`config.mk`:
```
export PLATFORM = asap7
export DESIGN_NAME = ysyx_22051013_clint_slave
export DESIGN_NICKNAME = d
export VERILOG_FILES = /design/src/rtl/ysyx_22051013_clint_slave.sv
export SDC_FILE = /design/constraint.sdc
export NUM_CORES = 1
export LEC_CHECK = 0
export BUFFER_PORTS_ARGS = -buffer_cell BUFx2_ASAP7_75t_R
export CELL_PAD_IN_SITES_DETAIL_PLACEMENT = 2
export CELL_PAD_IN_SITES_GLOBAL_PLACEMENT = 2
export CORE_MARGIN = 1
export CORE_UTILIZATION = 37
export CORNER = TC
export DETAILED_ROUTE_END_ITERATION = 10
export GPL_TIMING_DRIVEN = 1
export PLACE_DENSITY = 0.84
export REMOVE_ABC_BUFFERS = 1
export SYNTH_ARGS = -nofsm -noshare
export SYNTH_HDL_FRONTEND = slang
export SYNTH_SLANG_ARGS = --single-unit
export TNS_END_PERCENT = 100
```
`constraint.sdc`:
```
# times in ps, capacitances in fF
create_clock -name clk -period 510 [get_ports clk]
set_input_delay 76.5 -clock clk [delete_from_list [all_inputs] [get_ports clk]]
set_output_delay 76.5 -clock clk [all_outputs]
set_load 3 [all_outputs]
```
`src/rtl/ysyx_22051013_clint_slave.sv`:
```
// CLINT responder: msip, mtimecmp and prescaled mtime behind a single-request device port.
// Latency: request accepted in IDLE at cycle N, one-cycle resp_valid at N+1, then HOLD until the request drops.
// Backpressure: none; a held request is executed once. Define YSYX_22051013_CLINT_ERR_EN to add resp_err.
module ysyx_22051013_clint_slave #(
    parameter logic [63:0] BASE_ADDR = 64'h0000_0000_0200_0000,
    parameter int          TICK_DIV  = 1
) (
    input  logic        clk,
    input  logic        rst_n,
    input  logic        clint_ena,
    input  logic        req_re,
    input  logic        req_we,
    input  logic [7:0]  req_mask,
    input  logic [63:0] req_addr,
    input  logic [63:0] req_wdata,
    output logic        resp_valid,
    output logic [63:0] resp_rdata,
`ifdef YSYX_22051013_CLINT_ERR_EN
    output logic        resp_err,
`endif
    output logic        timer_irq,
    output logic        soft_irq
);

    localparam int PW = (TICK_DIV > 1) ? $clog2(TICK_DIV) : 1;

    typedef enum logic [1:0] {IDLE, RESP, HOLD} state_t;

    state_t        state;
    state_t        state_nxt;
    logic [63:0]   mtime;
    logic [63:0]   mtimecmp;
    logic          msip;
    logic [PW-1:0] presc;
    logic          tick;
    logic [63:0]   offset;
    logic [12:0]   sel;
    logic          hit_msip;
    logic          hit_cmp;
    logic          hit_mt;
    logic          accept;
    logic          wr_ok;
    logic [63:0]   bmask;
    logic [63:0]   rd_mux;
    logic          unused_ok;

    assign offset    = req_addr - BASE_ADDR;
    assign sel       = offset[15:3];
    assign unused_ok = ^{offset[63:16], offset[2:0]};
    assign hit_msip  = (sel == 13'h0000);
    assign hit_cmp   = (sel == 13'h0800);
    assign hit_mt    = (sel == 13'h17FF);
    assign accept    = (state == IDLE) && clint_ena && (req_re || req_we);
    assign tick      = (presc == PW'(TICK_DIV - 1));

    always_comb begin
        bmask = '0;
        for (int i = 0; i < 8; i++) begin
            bmask[8*i +: 8] = {8{req_mask[i]}};
        end
    end

    always_comb begin
        rd_mux = '0;
        if (hit_msip) rd_mux = {63'd0, msip};
        else if (hit_cmp) rd_mux = mtimecmp;
        else if (hit_mt) rd_mux = mtime;
    end

`ifdef YSYX_22051013_CLINT_ERR_EN
    logic err_now;
    // Timer registers only accept whole-word or aligned 32-bit-half writes.
    assign err_now = !(hit_msip || hit_cmp || hit_mt) ||
                     (req_we && (hit_cmp || hit_mt) &&
                      !(req_mask == 8'hFF || req_mask == 8'h0F || req_mask == 8'hF0));
    assign wr_ok   = !err_now;

    always_ff @(posedge clk or negedge rst_n) begin
        if (!rst_n) begin
            resp_err <= 1'b0;
        end else if (accept) begin
            resp_err <= err_now;
        end else if (state == RESP) begin
            resp_err <= 1'b0;
        end
    end
`else
    assign wr_ok = 1'b1;
`endif

    always_ff @(posedge clk or negedge rst_n) begin
        if (!rst_n) begin
            state <= IDLE;
        end else begin
            state <= state_nxt;
        end
    end

    always_comb begin
        state_nxt = state;
        case (state)
            IDLE:    if (accept) state_nxt = RESP;
            RESP:    state_nxt = HOLD;
            HOLD:    if (!clint_ena || !(req_re || req_we)) state_nxt = IDLE;
            default: state_nxt = IDLE;
        endcase
    end

    always_comb begin
        resp_valid = (state == RESP);
    end

    // A software write to mtime overrides the tick of the same cycle; the prescaler keeps running.
    always_ff @(posedge clk or negedge rst_n) begin
        if (!rst_n) begin
            mtime      <= '0;
            mtimecmp   <= '1;
            msip       <= 1'b0;
            presc      <= '0;
            resp_rdata <= '0;
        end else begin
            presc <= tick ? '0 : presc + 1'b1;
            if (accept && req_we && wr_ok && hit_mt) begin
                mtime <= (mtime & ~bmask) | (req_wdata & bmask);
            end else if (tick) begin
                mtime <= mtime + 64'd1;
            end
            if (accept && req_we && wr_ok && hit_cmp) begin
                mtimecmp <= (mtimecmp & ~bmask) | (req_wdata & bmask);
            end
            if (accept && req_we && hit_msip && req_mask[0]) begin
                msip <= req_wdata[0];
            end
            if (accept) begin
                resp_rdata <= req_we ? 64'd0 : rd_mux;
            end
        end
    end

    assign timer_irq = (mtime >= mtimecmp);
    assign soft_irq  = msip;

endmodule
```
==> results of run 1 <==
[cells in the final DEF (no fill, tap or decap), types with 25 or more instances in the layout]
cell	count
BUFx3_ASAP7_75t_R	35
OAI22x1_ASAP7_75t_R	54
TIEHIx1_ASAP7_75t_R	195
OR4x1_ASAP7_75t_R	25
NOR2x1_ASAP7_75t_R	29
AND3x1_ASAP7_75t_R	39
AO21x1_ASAP7_75t_R	101
OR3x1_ASAP7_75t_R	54
AO32x1_ASAP7_75t_R	85
BUFx2_ASAP7_75t_R	157
INVx1_ASAP7_75t_R	173
OA21x2_ASAP7_75t_R	52
NAND2x1_ASAP7_75t_R	78
OA211x2_ASAP7_75t_R	45
DFFASRHQNx1_ASAP7_75t_R	195
[registers in the layout, summed over array words and instances (netlist names)]
name and cells:
mtime 64, mtimecmp 64, resp_rdata 64, state 2, soft_irq 1
[how the worst max path moves through the flow]
| stage | from | endpoint | slack (ps) | cells after the start |
|---|---|---|---|---|
| after detailed placement | req_addr[3] | mtimecmp[30] | 46 | 9 |
| after CTS | mtimecmp[14] | timer_irq | 0.3 | 8 |
| after global routing | mtimecmp[14] | timer_irq | 0.8 | 8 |
| after global placement | req_addr[3] | mtimecmp[30] | 54 | 9 |
| after floorplan | req_addr[4] | mtime[30] | -37 | 6 |
| final | mtime[23] | timer_irq | 15 | 7 |
[stage by stage]
stage / TNS, ps / utilization
finish: 0 / 0.4373
global placement: 0 / 0.4188
global route: 0 / 0.4373
detailed placement: 0 / 0.4188
CTS: 0 / 0.4360
floorplan: -420.6 / -
[worst register-to-register path: stages, from the launching register on]
cell and delay (ps):
DFFASRHQNx1_ASAP7_75t_R 83, OR4x2_ASAP7_75t_R 66, OR4x2_ASAP7_75t_R 74, OR4x1_ASAP7_75t_R 68, BUFx3_ASAP7_75t_R 38, OR4x1_ASAP7_75t_R 45
INVx1_ASAP7_75t_R 17, AO32x1_ASAP7_75t_R 25, AO21x1_ASAP7_75t_R 17
[kinds of logic (layout without fill, tap and decap cells)]
family | after synthesis | count (layout) | share of synthesized area
and+or+nand+nor | 293 | 293 | 0.1578
other | 1 | 195 | 0.0002552
AOI/OAI and AO/OA | 437 | 437 | 0.2993
adders and majority gates | 2 | 2 | 0.001531
buffers and inverters | 265 | 402 | 0.08463
xor gates and xnor gates | 27 | 27 | 0.02526
DFF | 195 | 195 | 0.4312
[layout make-up]
cell class	count	area, sq um	share of cell area
Multi-Input combinational cell	759	82.95	0.4137
Sequential cell	195	73.92	0.3687
Timing Repair Buffer	198	15.45	0.07709
Tie cell	195	8.529	0.04254
Inverter	173	7.567	0.03774
Clock buffer	27	7.100	0.03542
Tap cell	158	4.607	0.02298
Clock inverter	4	0.3645	0.001818
[metal layers]
layer	wire length, um	up-vias	GRT usage
M4	423	109	0.02642
M6	0	0	0
M7	0	-	0
M3	2601	758	0.2308
M1	-	4917	-
M5	116	0	0.02119
M2	1835	8250	0.2419
[report_power, final]
group	internal, mW	switching [mW]	total [mW]
registers	0.299	0.00830	0.307
clock network	0.294	0.185	0.479
logic	0.0251	0.0543	0.0795
[repair_timing]
item | CTS | global route
hold buffers | 1 | 0
setup buffers | 4 | 7
endpoints found under the hold margin | 4 | 0
resized for setup | 0 | 0
endpoints found under the setup margin | 1 | 1
==> impl_table.tex, run 1 <==
\begin{tabular}{lr}
\hline
Metric & Value \\
\hline
\multicolumn{2}{l}{\textbf{Run status}} \\
Status & finished, final reports clean \\
\multicolumn{2}{l}{\textbf{Die}} \\
Die Wd & 23.52 um \\
Placeable core region & 458.4 sq um \\
Die Footprint & 553.4 sq um \\
IO Count & 208 \\
Initial Util & 0.3739 \\
Row count & 79 \\
Vertical die dimension & 23.52 um \\
\multicolumn{2}{l}{\textbf{Worst setup path}} \\
Cell Chain, Critical Path & XNOR2x2, OA211x2, OA211x2, AO221x1, AO221x1, AO221x1, BUFx2 \\
Worst reg2reg setup slack & 56 ps \\
Element type at the critical path end & output port \\
Worst path buffer plus inverter count & 1 \\
Worst setup path category & reg -> out \\
Data arrival, critical path & 419 ps \\
Crit-path max FO & 8 \\
Required time worst endpoint & 434 ps \\
Largest delay share family, worst path & compound AO/OA/AOI/OAI gates \\
Most numerous cell on the critical path & AO221x1\_ASAP7\_75t\_R \\
Reg-to-reg startpoint & mtime[0] \\
Slowest stage cell on the critical path & DFFASRHQNx1\_ASAP7\_75t\_R \\
Depth of the worst register-to-register path & 8 \\
Launching element type of the critical path & flop \\
CP max stage delay & 91 ps \\
Worst reg2reg path endpoint & mtime[48] \\
\multicolumn{2}{l}{\textbf{Place}} \\
DP Cell Count & 1666 \\
Weighted congestion at the end of routability-driven global placement & 0.5763 \\
Post-Place Worst Slack & 46.33 ps \\
Half-perimeter wire length after detailed placement & 3586 um \\
Placed inst area & 192.0 sq um \\
Buffers on Ports & 156 \\
\multicolumn{2}{l}{\textbf{Synthesis}} \\
Largest area contributor in the netlist & DFFASRHQNx1\_ASAP7\_75t\_R \\
Fraction of registers with async set or reset after synthesis & 1.000 \\
Register bit count reported by yosys & 195 \\
Number of warnings issued by yosys & 1 \\
Post-synth design cell area & 171.4 sq um \\
Biggest area contributors in the synthesized netlist & DFFASRHQNx1\_ASAP7\_75t\_R 43\%, AO32x1\_ASAP7\_75t\_R 5.8\%, AO21x1\_ASAP7\_75t\_R 5.2\%, OAI22x1\_ASAP7\_75t\_R 4.6\%, INVx1\_ASAP7\_75t\_R 4.4\% \\
Synthesized instance count & 1220 \\
Mean area per synthesized cell & 0.1405 sq um \\
Number of distinct standard cells referenced by the synthesized netlist & 39 \\
Ranking of synthesized cells by instance count & 195 x DFFASRHQNx1\_ASAP7\_75t\_R, 173 x INVx1\_ASAP7\_75t\_R, 101 x AO21x1\_ASAP7\_75t\_R \\
Leading cell type by number of instances after synthesis & DFFASRHQNx1\_ASAP7\_75t\_R \\
Post-synthesis sequential area ratio & 0.4312 \\
Top-area cell type share of the netlist area & 0.4312 \\
Top\_reg\_cell synth & DFFASRHQNx1\_ASAP7\_75t\_R \\
\multicolumn{2}{l}{\textbf{Final layout}} \\
Cell Count, Final, Fillers Out & 1709 \\
Fraction of layout cells with a size suffix above 1 & 0.2753 \\
Number of filler cells placed in the layout & 2858 \\
Area grow syn2layout & 16.96\% \\
Final \#Nets & 1680 \\
Number of antenna repair diodes & 0 \\
Design area & 200.5 sq um \\
\multicolumn{2}{l}{\textbf{Drt}} \\
Avg WL per Cell & 2.912 um \\
DRC violations left & 0 \\
Post-Route WL & 4976 um \\
Vias per cell & 8.212 \\
Number of routed nets with antenna violations & 0 \\
DRC violation total after the first TritonRoute iteration & 504 \\
Count of vias placed by the detailed router & 14030 \\
First-pass DRT Iterations & 4 \\
\multicolumn{2}{l}{\textbf{STA}} \\
Worst clock skew & 8.700 ps \\
Max-slew violation count & 0 \\
Setup repair after global routing missed its margin & no \\
Max\_slew headroom & 0.3638 \\
Fin. Hold Viols & 0 \\
Measured slew at the worst slew-check pin & 203.6 ps \\
Final hold slack & 5.685 ps \\
FMAX & 2019 MHz \\
Final-report setup violation count & 0 \\
Fin worst setup slack & 14.73 ps \\
Shortest clock period the worst path allows after layout & 495.3 ps \\
Final cycle utilization of the critical path & 0.9711 \\
\multicolumn{2}{l}{\textbf{Clock network}} \\
Number of H-tree branching levels & 4 \\
Clock latency at the later pin of the worst-skew pair & 83 ps \\
Number of sinks handled by clock tree synthesis & 195 \\
Clock buffer depth & 2 \\
CTS tree & built \\
Clk pin slew, worst setup/hold paths & 15 ps \\
Root cell of the clock tree & BUFx8\_ASAP7\_75t\_R \\
Number of clock buffers inserted by TritonCTS & 17 \\
\multicolumn{2}{l}{\textbf{Run}} \\
Number of max-cap violations & 0 \\
\multicolumn{2}{l}{\textbf{Global route}} \\
Via count of the first global-routing pass & 13290 \\
Gr ovfl total & 0 \\
All-Layer GR Usage & 0.1070 \\
Pin count of the biggest net entering global routing & 66 \\
Wire length of the first global-routing pass & 7527 um \\
\multicolumn{2}{l}{\textbf{Hold path}} \\
Tightest Hold Check Type & in -> async \\
\multicolumn{2}{l}{\textbf{Power and ir drop}} \\
Largest vdd supply drop & 3.579 mV \\
Static leakage & 171.4 nW \\
PwrDens & 4319 nW/um\^{}2 \\
Post-layout total power & 865.9 uW \\
\hline
\end{tabular}
Note: power is estimated with default switching activity, not from simulation.
==> run 2, diff against run 1 <==
Settings changed: ABC_AREA from default to 1, TNS_END_PERCENT 100 to 1.
==> run 2 against run 1 <==
Compared with the run above: global-route usage is 0.24 points lower; sequential share of layout area shrank 4.4 points; total power grew 1.4%; sequential cell count is the same; critical path depth is 2 higher; critical path type unchanged.
==> impl_table.tex, run 2 <==
\begin{tabular}{lr}
\hline
Metric & Value \\
\hline
\multicolumn{2}{l}{\textbf{Run status}} \\
Status & finished, final reports clean (unchanged) \\
\multicolumn{2}{l}{\textbf{Synthesis}} \\
Biggest area contributors in the synthesized netlist & DFFASRHQNx1\_ASAP7\_75t\_R 37\%, NAND2x1\_ASAP7\_75t\_R 7.7\%, AO21x1\_ASAP7\_75t\_R 7.4\%, INVx1\_ASAP7\_75t\_R 6.1\%, NOR2x1\_ASAP7\_75t\_R 6.1\% (was DFFASRHQNx1\_ASAP7\_75t\_R 43\%, AO32x1\_ASAP7\_75t\_R 5.8\%, AO21x1\_ASAP7\_75t\_R 5.2\%, OAI22x1\_ASAP7\_75t\_R 4.6\%, INVx1\_ASAP7\_75t\_R 4.4\%) \\
Post-synth design cell area & 199.9 sq um (was 171.4 sq um) \\
Number of warnings issued by yosys & 1 (unchanged) \\
Synthesized-area fraction occupied by ao, oa, aoi and oai cells & 0.2040 (was 0.2993) \\
Adder-Cell Fraction of Synth Area & 0.009190 (was 0.001531) \\
Number of distinct standard cells referenced by the synthesized netlist & 46 (was 39) \\
Register bit count reported by yosys & 195 (unchanged) \\
Fraction of registers with async set or reset after synthesis & 1.000 (unchanged) \\
Top\_reg\_cell synth & DFFASRHQNx1\_ASAP7\_75t\_R (unchanged) \\
Ranking of synthesized cells by instance count & 279 x INVx1\_ASAP7\_75t\_R, 195 x DFFASRHQNx1\_ASAP7\_75t\_R, 176 x NAND2x1\_ASAP7\_75t\_R (was 195 x DFFASRHQNx1\_ASAP7\_75t\_R, 173 x INVx1\_ASAP7\_75t\_R, 101 x AO21x1\_ASAP7\_75t\_R) \\
Post-synthesis sequential area ratio & 0.3698 (was 0.4312) \\
Synthesized instance count & 1579 (was 1220) \\
Parity-gate share of the synthesized area counting xor and xnor cells & 0.04106 (was 0.02526) \\
Leading cell type by number of instances after synthesis & INVx1\_ASAP7\_75t\_R (was DFFASRHQNx1\_ASAP7\_75t\_R) \\
Largest area contributor in the netlist & DFFASRHQNx1\_ASAP7\_75t\_R (unchanged) \\
Top-area cell type share of the netlist area & 0.3698 (was 0.4312) \\
Dominant combinational cell family by area after synthesis & simple AND/OR/NAND/NOR gates (was compound AO/OA/AOI/OAI gates) \\
Post-synthesis simple-gate area fraction & 0.2790 (was 0.1578) \\
Mean area per synthesized cell & 0.1266 sq um (was 0.1405 sq um) \\
\multicolumn{2}{l}{\textbf{Die}} \\
Row count & 85 (was 79) \\
Die Footprint & 637.3 sq um (was 553.4 sq um) \\
Die Wd & 25.24 um (was 23.52 um) \\
Placeable core region & 531.7 sq um (was 458.4 sq um) \\
IO Count & 208 (unchanged) \\
Vertical die dimension & 25.24 um (was 23.52 um) \\
Initial Util & 0.3760 (was 0.3739) \\
\multicolumn{2}{l}{\textbf{Drt}} \\
Avg WL per Cell & 2.644 um (was 2.912 um) \\
Detail Route M4 WL & 434 um (was 423 um) \\
Total length of routed M3 wires & 2726 um (was 2601 um) \\
Count of vias placed by the detailed router & 15460 (was 14030) \\
DRC violations left & 0 (unchanged) \\
Vias per cell & 7.459 (was 8.212) \\
First-pass DRT Iterations & 4 (unchanged) \\
DRC violation total after the first TritonRoute iteration & 311 (was 504) \\
M2 Routed Length & 2167 um (was 1835 um) \\
Post-Route WL & 5478 um (was 4976 um) \\
Number of routed nets with antenna violations & 0 (unchanged) \\
\multicolumn{2}{l}{\textbf{Place}} \\
Post-Place Worst Slack & 75.89 ps (was 46.33 ps) \\
Half-perimeter wire length after detailed placement & 4130 um (was 3586 um) \\
Buffers on Ports & 156 (unchanged) \\
Weighted congestion at the end of routability-driven global placement & 0.5796 (was 0.5763) \\
\multicolumn{2}{l}{\textbf{STA}} \\
Fin worst setup slack & 23.69 ps (was 14.73 ps) \\
Max\_slew headroom & 0.2953 (was 0.3638) \\
Max-slew violation count & 0 (unchanged) \\
Measured slew at the worst slew-check pin & 225.5 ps (was 203.6 ps) \\
Shortest clock period the worst path allows after layout & 486.3 ps (was 495.3 ps) \\
Final cycle utilization of the critical path & 0.9535 (was 0.9711) \\
Worst clock skew & 8.154 ps (was 8.700 ps) \\
Final-report setup violation count & 0 (unchanged) \\
Final hold slack & 16.12 ps (was 5.685 ps) \\
FMAX & 2056 MHz (was 2019 MHz) \\
Fin. Hold Viols & 0 (unchanged) \\
Setup repair after global routing missed its margin & no (unchanged) \\
\multicolumn{2}{l}{\textbf{Worst setup path}} \\
Launching element type of the critical path & flop (unchanged) \\
Crit-path max FO & 6 (was 8) \\
Worst setup path category & reg -> out (unchanged) \\
Required time worst endpoint & 434 ps (about the same) \\
Data arrival, critical path & 410 ps (was 419 ps) \\
Element type at the critical path end & output port (unchanged) \\
\multicolumn{2}{l}{\textbf{Final layout}} \\
Number of antenna repair diodes & 0 (unchanged) \\
Largest registers & mtime x64, mtimecmp x64, resp\_rdata x64 (unchanged) \\
Most frequent cells in the layout & 278 x INVx1\_ASAP7\_75t\_R, 195 x DFFASRHQNx1\_ASAP7\_75t\_R, 195 x TIEHIx1\_ASAP7\_75t\_R (was 195 x DFFASRHQNx1\_ASAP7\_75t\_R, 195 x TIEHIx1\_ASAP7\_75t\_R, 173 x INVx1\_ASAP7\_75t\_R) \\
Final \#Nets & 2030 (was 1680) \\
Fraction of layout cells with a size suffix above 1 & 0.1909 (was 0.2753) \\
Area grow syn2layout & 13.76\% (was 16.96\%) \\
Most common cell after layout, fill and taps aside & INVx1\_ASAP7\_75t\_R \\
\multicolumn{2}{l}{\textbf{Global route}} \\
Gr ovfl total & 0 (unchanged) \\
All-Layer GR Usage & 0.1047 (was 0.1070) \\
Wire length of the first global-routing pass & 8350 um (was 7527 um) \\
Pin count of the biggest net entering global routing & 64 (was 66) \\
Via count of the first global-routing pass & 15040 (was 13290) \\
\multicolumn{2}{l}{\textbf{Clock network}} \\
Clock buffer depth & 2 (unchanged) \\
CTS tree & built (unchanged) \\
Number of clock buffers inserted by TritonCTS & 17 (unchanged) \\
Root cell of the clock tree & BUFx8\_ASAP7\_75t\_R (unchanged) \\
Number of H-tree branching levels & 4 (unchanged) \\
Clk pin slew, worst setup/hold paths & 15 ps (about the same) \\
Number of sinks handled by clock tree synthesis & 195 (unchanged) \\
Clock latency at the later pin of the worst-skew pair & 85 ps (was 83 ps) \\
\multicolumn{2}{l}{\textbf{Hold path}} \\
Tightest Hold Check Type & in -> reg (was in -> async) \\
\multicolumn{2}{l}{\textbf{Power and ir drop}} \\
Post-layout total power & 878.2 uW (was 865.9 uW) \\
Largest vdd supply drop & 1.859 mV (was 3.579 mV) \\
Net switching component of the power & 289.1 uW (was 247.6 uW) \\
Fraction of power spent switching nets & 0.3292 (was 0.2859) \\
Proportion of power drawn by flip-flops and latches & 0.332 (was 0.355) \\
Static leakage & 191.1 nW (was 171.4 nW) \\
Clock share of power & 0.525 (was 0.553) \\
PwrDens & 3861 nW/um\^{}2 (was 4319 nW/um\^{}2) \\
Cell internal pwr & 588.9 uW (was 618.2 uW) \\
Comb pwr share & 0.142 (was 0.092) \\
\multicolumn{2}{l}{\textbf{Run}} \\
Number of max-cap violations & 0 (unchanged) \\
\hline
\end{tabular}
[run 2: cell count changes in the layout (fill, tap and decap cells not counted), moves of 27 or more]
cell	before	now
NOR2x1_ASAP7_75t_R	29	139
INVx1_ASAP7_75t_R	173	278
NAND2x1_ASAP7_75t_R	78	176
AO21x1_ASAP7_75t_R	101	170
OAI21x1_ASAP7_75t_R	5	57
OAI22x1_ASAP7_75t_R	54	9
OA211x2_ASAP7_75t_R	45	1
OA21x2_ASAP7_75t_R	52	10
AND3x1_ASAP7_75t_R	39	78
XOR2x2_ASAP7_75t_R	3	31
AND2x2_ASAP7_75t_R	17	44
[run 2: power groups by stage]
| stage | logic (mW) | clock network, mW | registers [mW] |
|---|---|---|---|
| final | 0.125 | 0.461 | 0.292 |
| after global routing | 0.132 | 0.479 | 0.292 |
| after CTS | 0.125 | 0.465 | 0.292 |
| after detailed placement | 0.124 | 0 | 0.298 |
| after global placement | 0.122 | 0 | 0.298 |
| after floorplan | 0.0783 | 0 | 0.297 |
[run 2: cell type report]
| type | instances | area [sq um] |
|---|---|---|
| clock inverters | 9 | 1.035 |
| repair buffers | 178 | 13.81 |
| tie cells | 195 | 8.529 |
| multi-input cells | 1021 | 106.6 |
| clock buffers | 23 | 6.211 |
| inverters | 281 | 12.36 |
| flip-flops and latches | 195 | 73.92 |
| well taps | 170 | 4.957 |
| fillers | 3400 | 304.2 |
[run 2: routing by layer]
metal | part of all wire | track usage | vias up
M6 | 0 | 0 | 0
M2 | 0.40 | 0.2405 | 8999
M5 | 0.027 | 0.02608 | 0
M3 | 0.50 | 0.2135 | 711
M7 | 0 | 0 | -
M1 | - | - | 5633
M4 | 0.079 | 0.03016 | 113
[run 2: critical path, cell delays in order (launching register included)]
cell	delay, ps
DFFASRHQNx1_ASAP7_75t_R	84
INVx1_ASAP7_75t_R	39
NOR2x1_ASAP7_75t_R	16
OR3x1_ASAP7_75t_R	36
OR3x1_ASAP7_75t_R	32
NOR2x1_ASAP7_75t_R	21
NAND2x1_ASAP7_75t_R	19
OR3x1_ASAP7_75t_R	33
OAI21x1_ASAP7_75t_R	18
BUFx2_ASAP7_75t_R	27
[run 2: kinds of logic after synthesis]
logic type / after synthesis
AND/OR/NAND/NOR: 576
XOR/XNOR: 51
flip-flops: 195
buffers and inverters: 362
AO/OA/AOI/OAI: 380
other: 1
adder cells (fa/ha/maj): 14
[run 2: path summary, 6_finish.rpt]
path                                 from  slack, ps             end  depth (start not counted)
max reg2reg                      state[0]        117       mtime[52]                          9
min reg2reg                resp_rdata[59]         61  resp_rdata[59]                          1
max in group asynchronous           rst_n        313    mtimecmp[21]                          4
max                             mtime[58]         24       timer_irq                          9
min                         req_wdata[51]         16       mtime[51]                          3
min in group asynchronous           rst_n         20  resp_rdata[49]                          3
[run 2: metrics by stage]
stage | area (sq um) | utilization | TNS (ps) | cells
floorplan | 201.4 | - | -58.67 | 1692
detailed placement | 220.0 | 0.4138 | 0 | 2038
global route | 227.4 | 0.4278 | 0 | 2072
finish | 227.4 | 0.4278 | 0 | 2072
CTS | 227.3 | 0.4276 | 0 | 2071
global placement | 220.0 | 0.4138 | 0 | 2038
[run 2: repair_timing]
action                                 in CTS  in global routing
gates resized for setup                     0                  0
endpoints found under the hold margin      22                  1
setup buffers                               0                  0
hold buffers                                1                  1
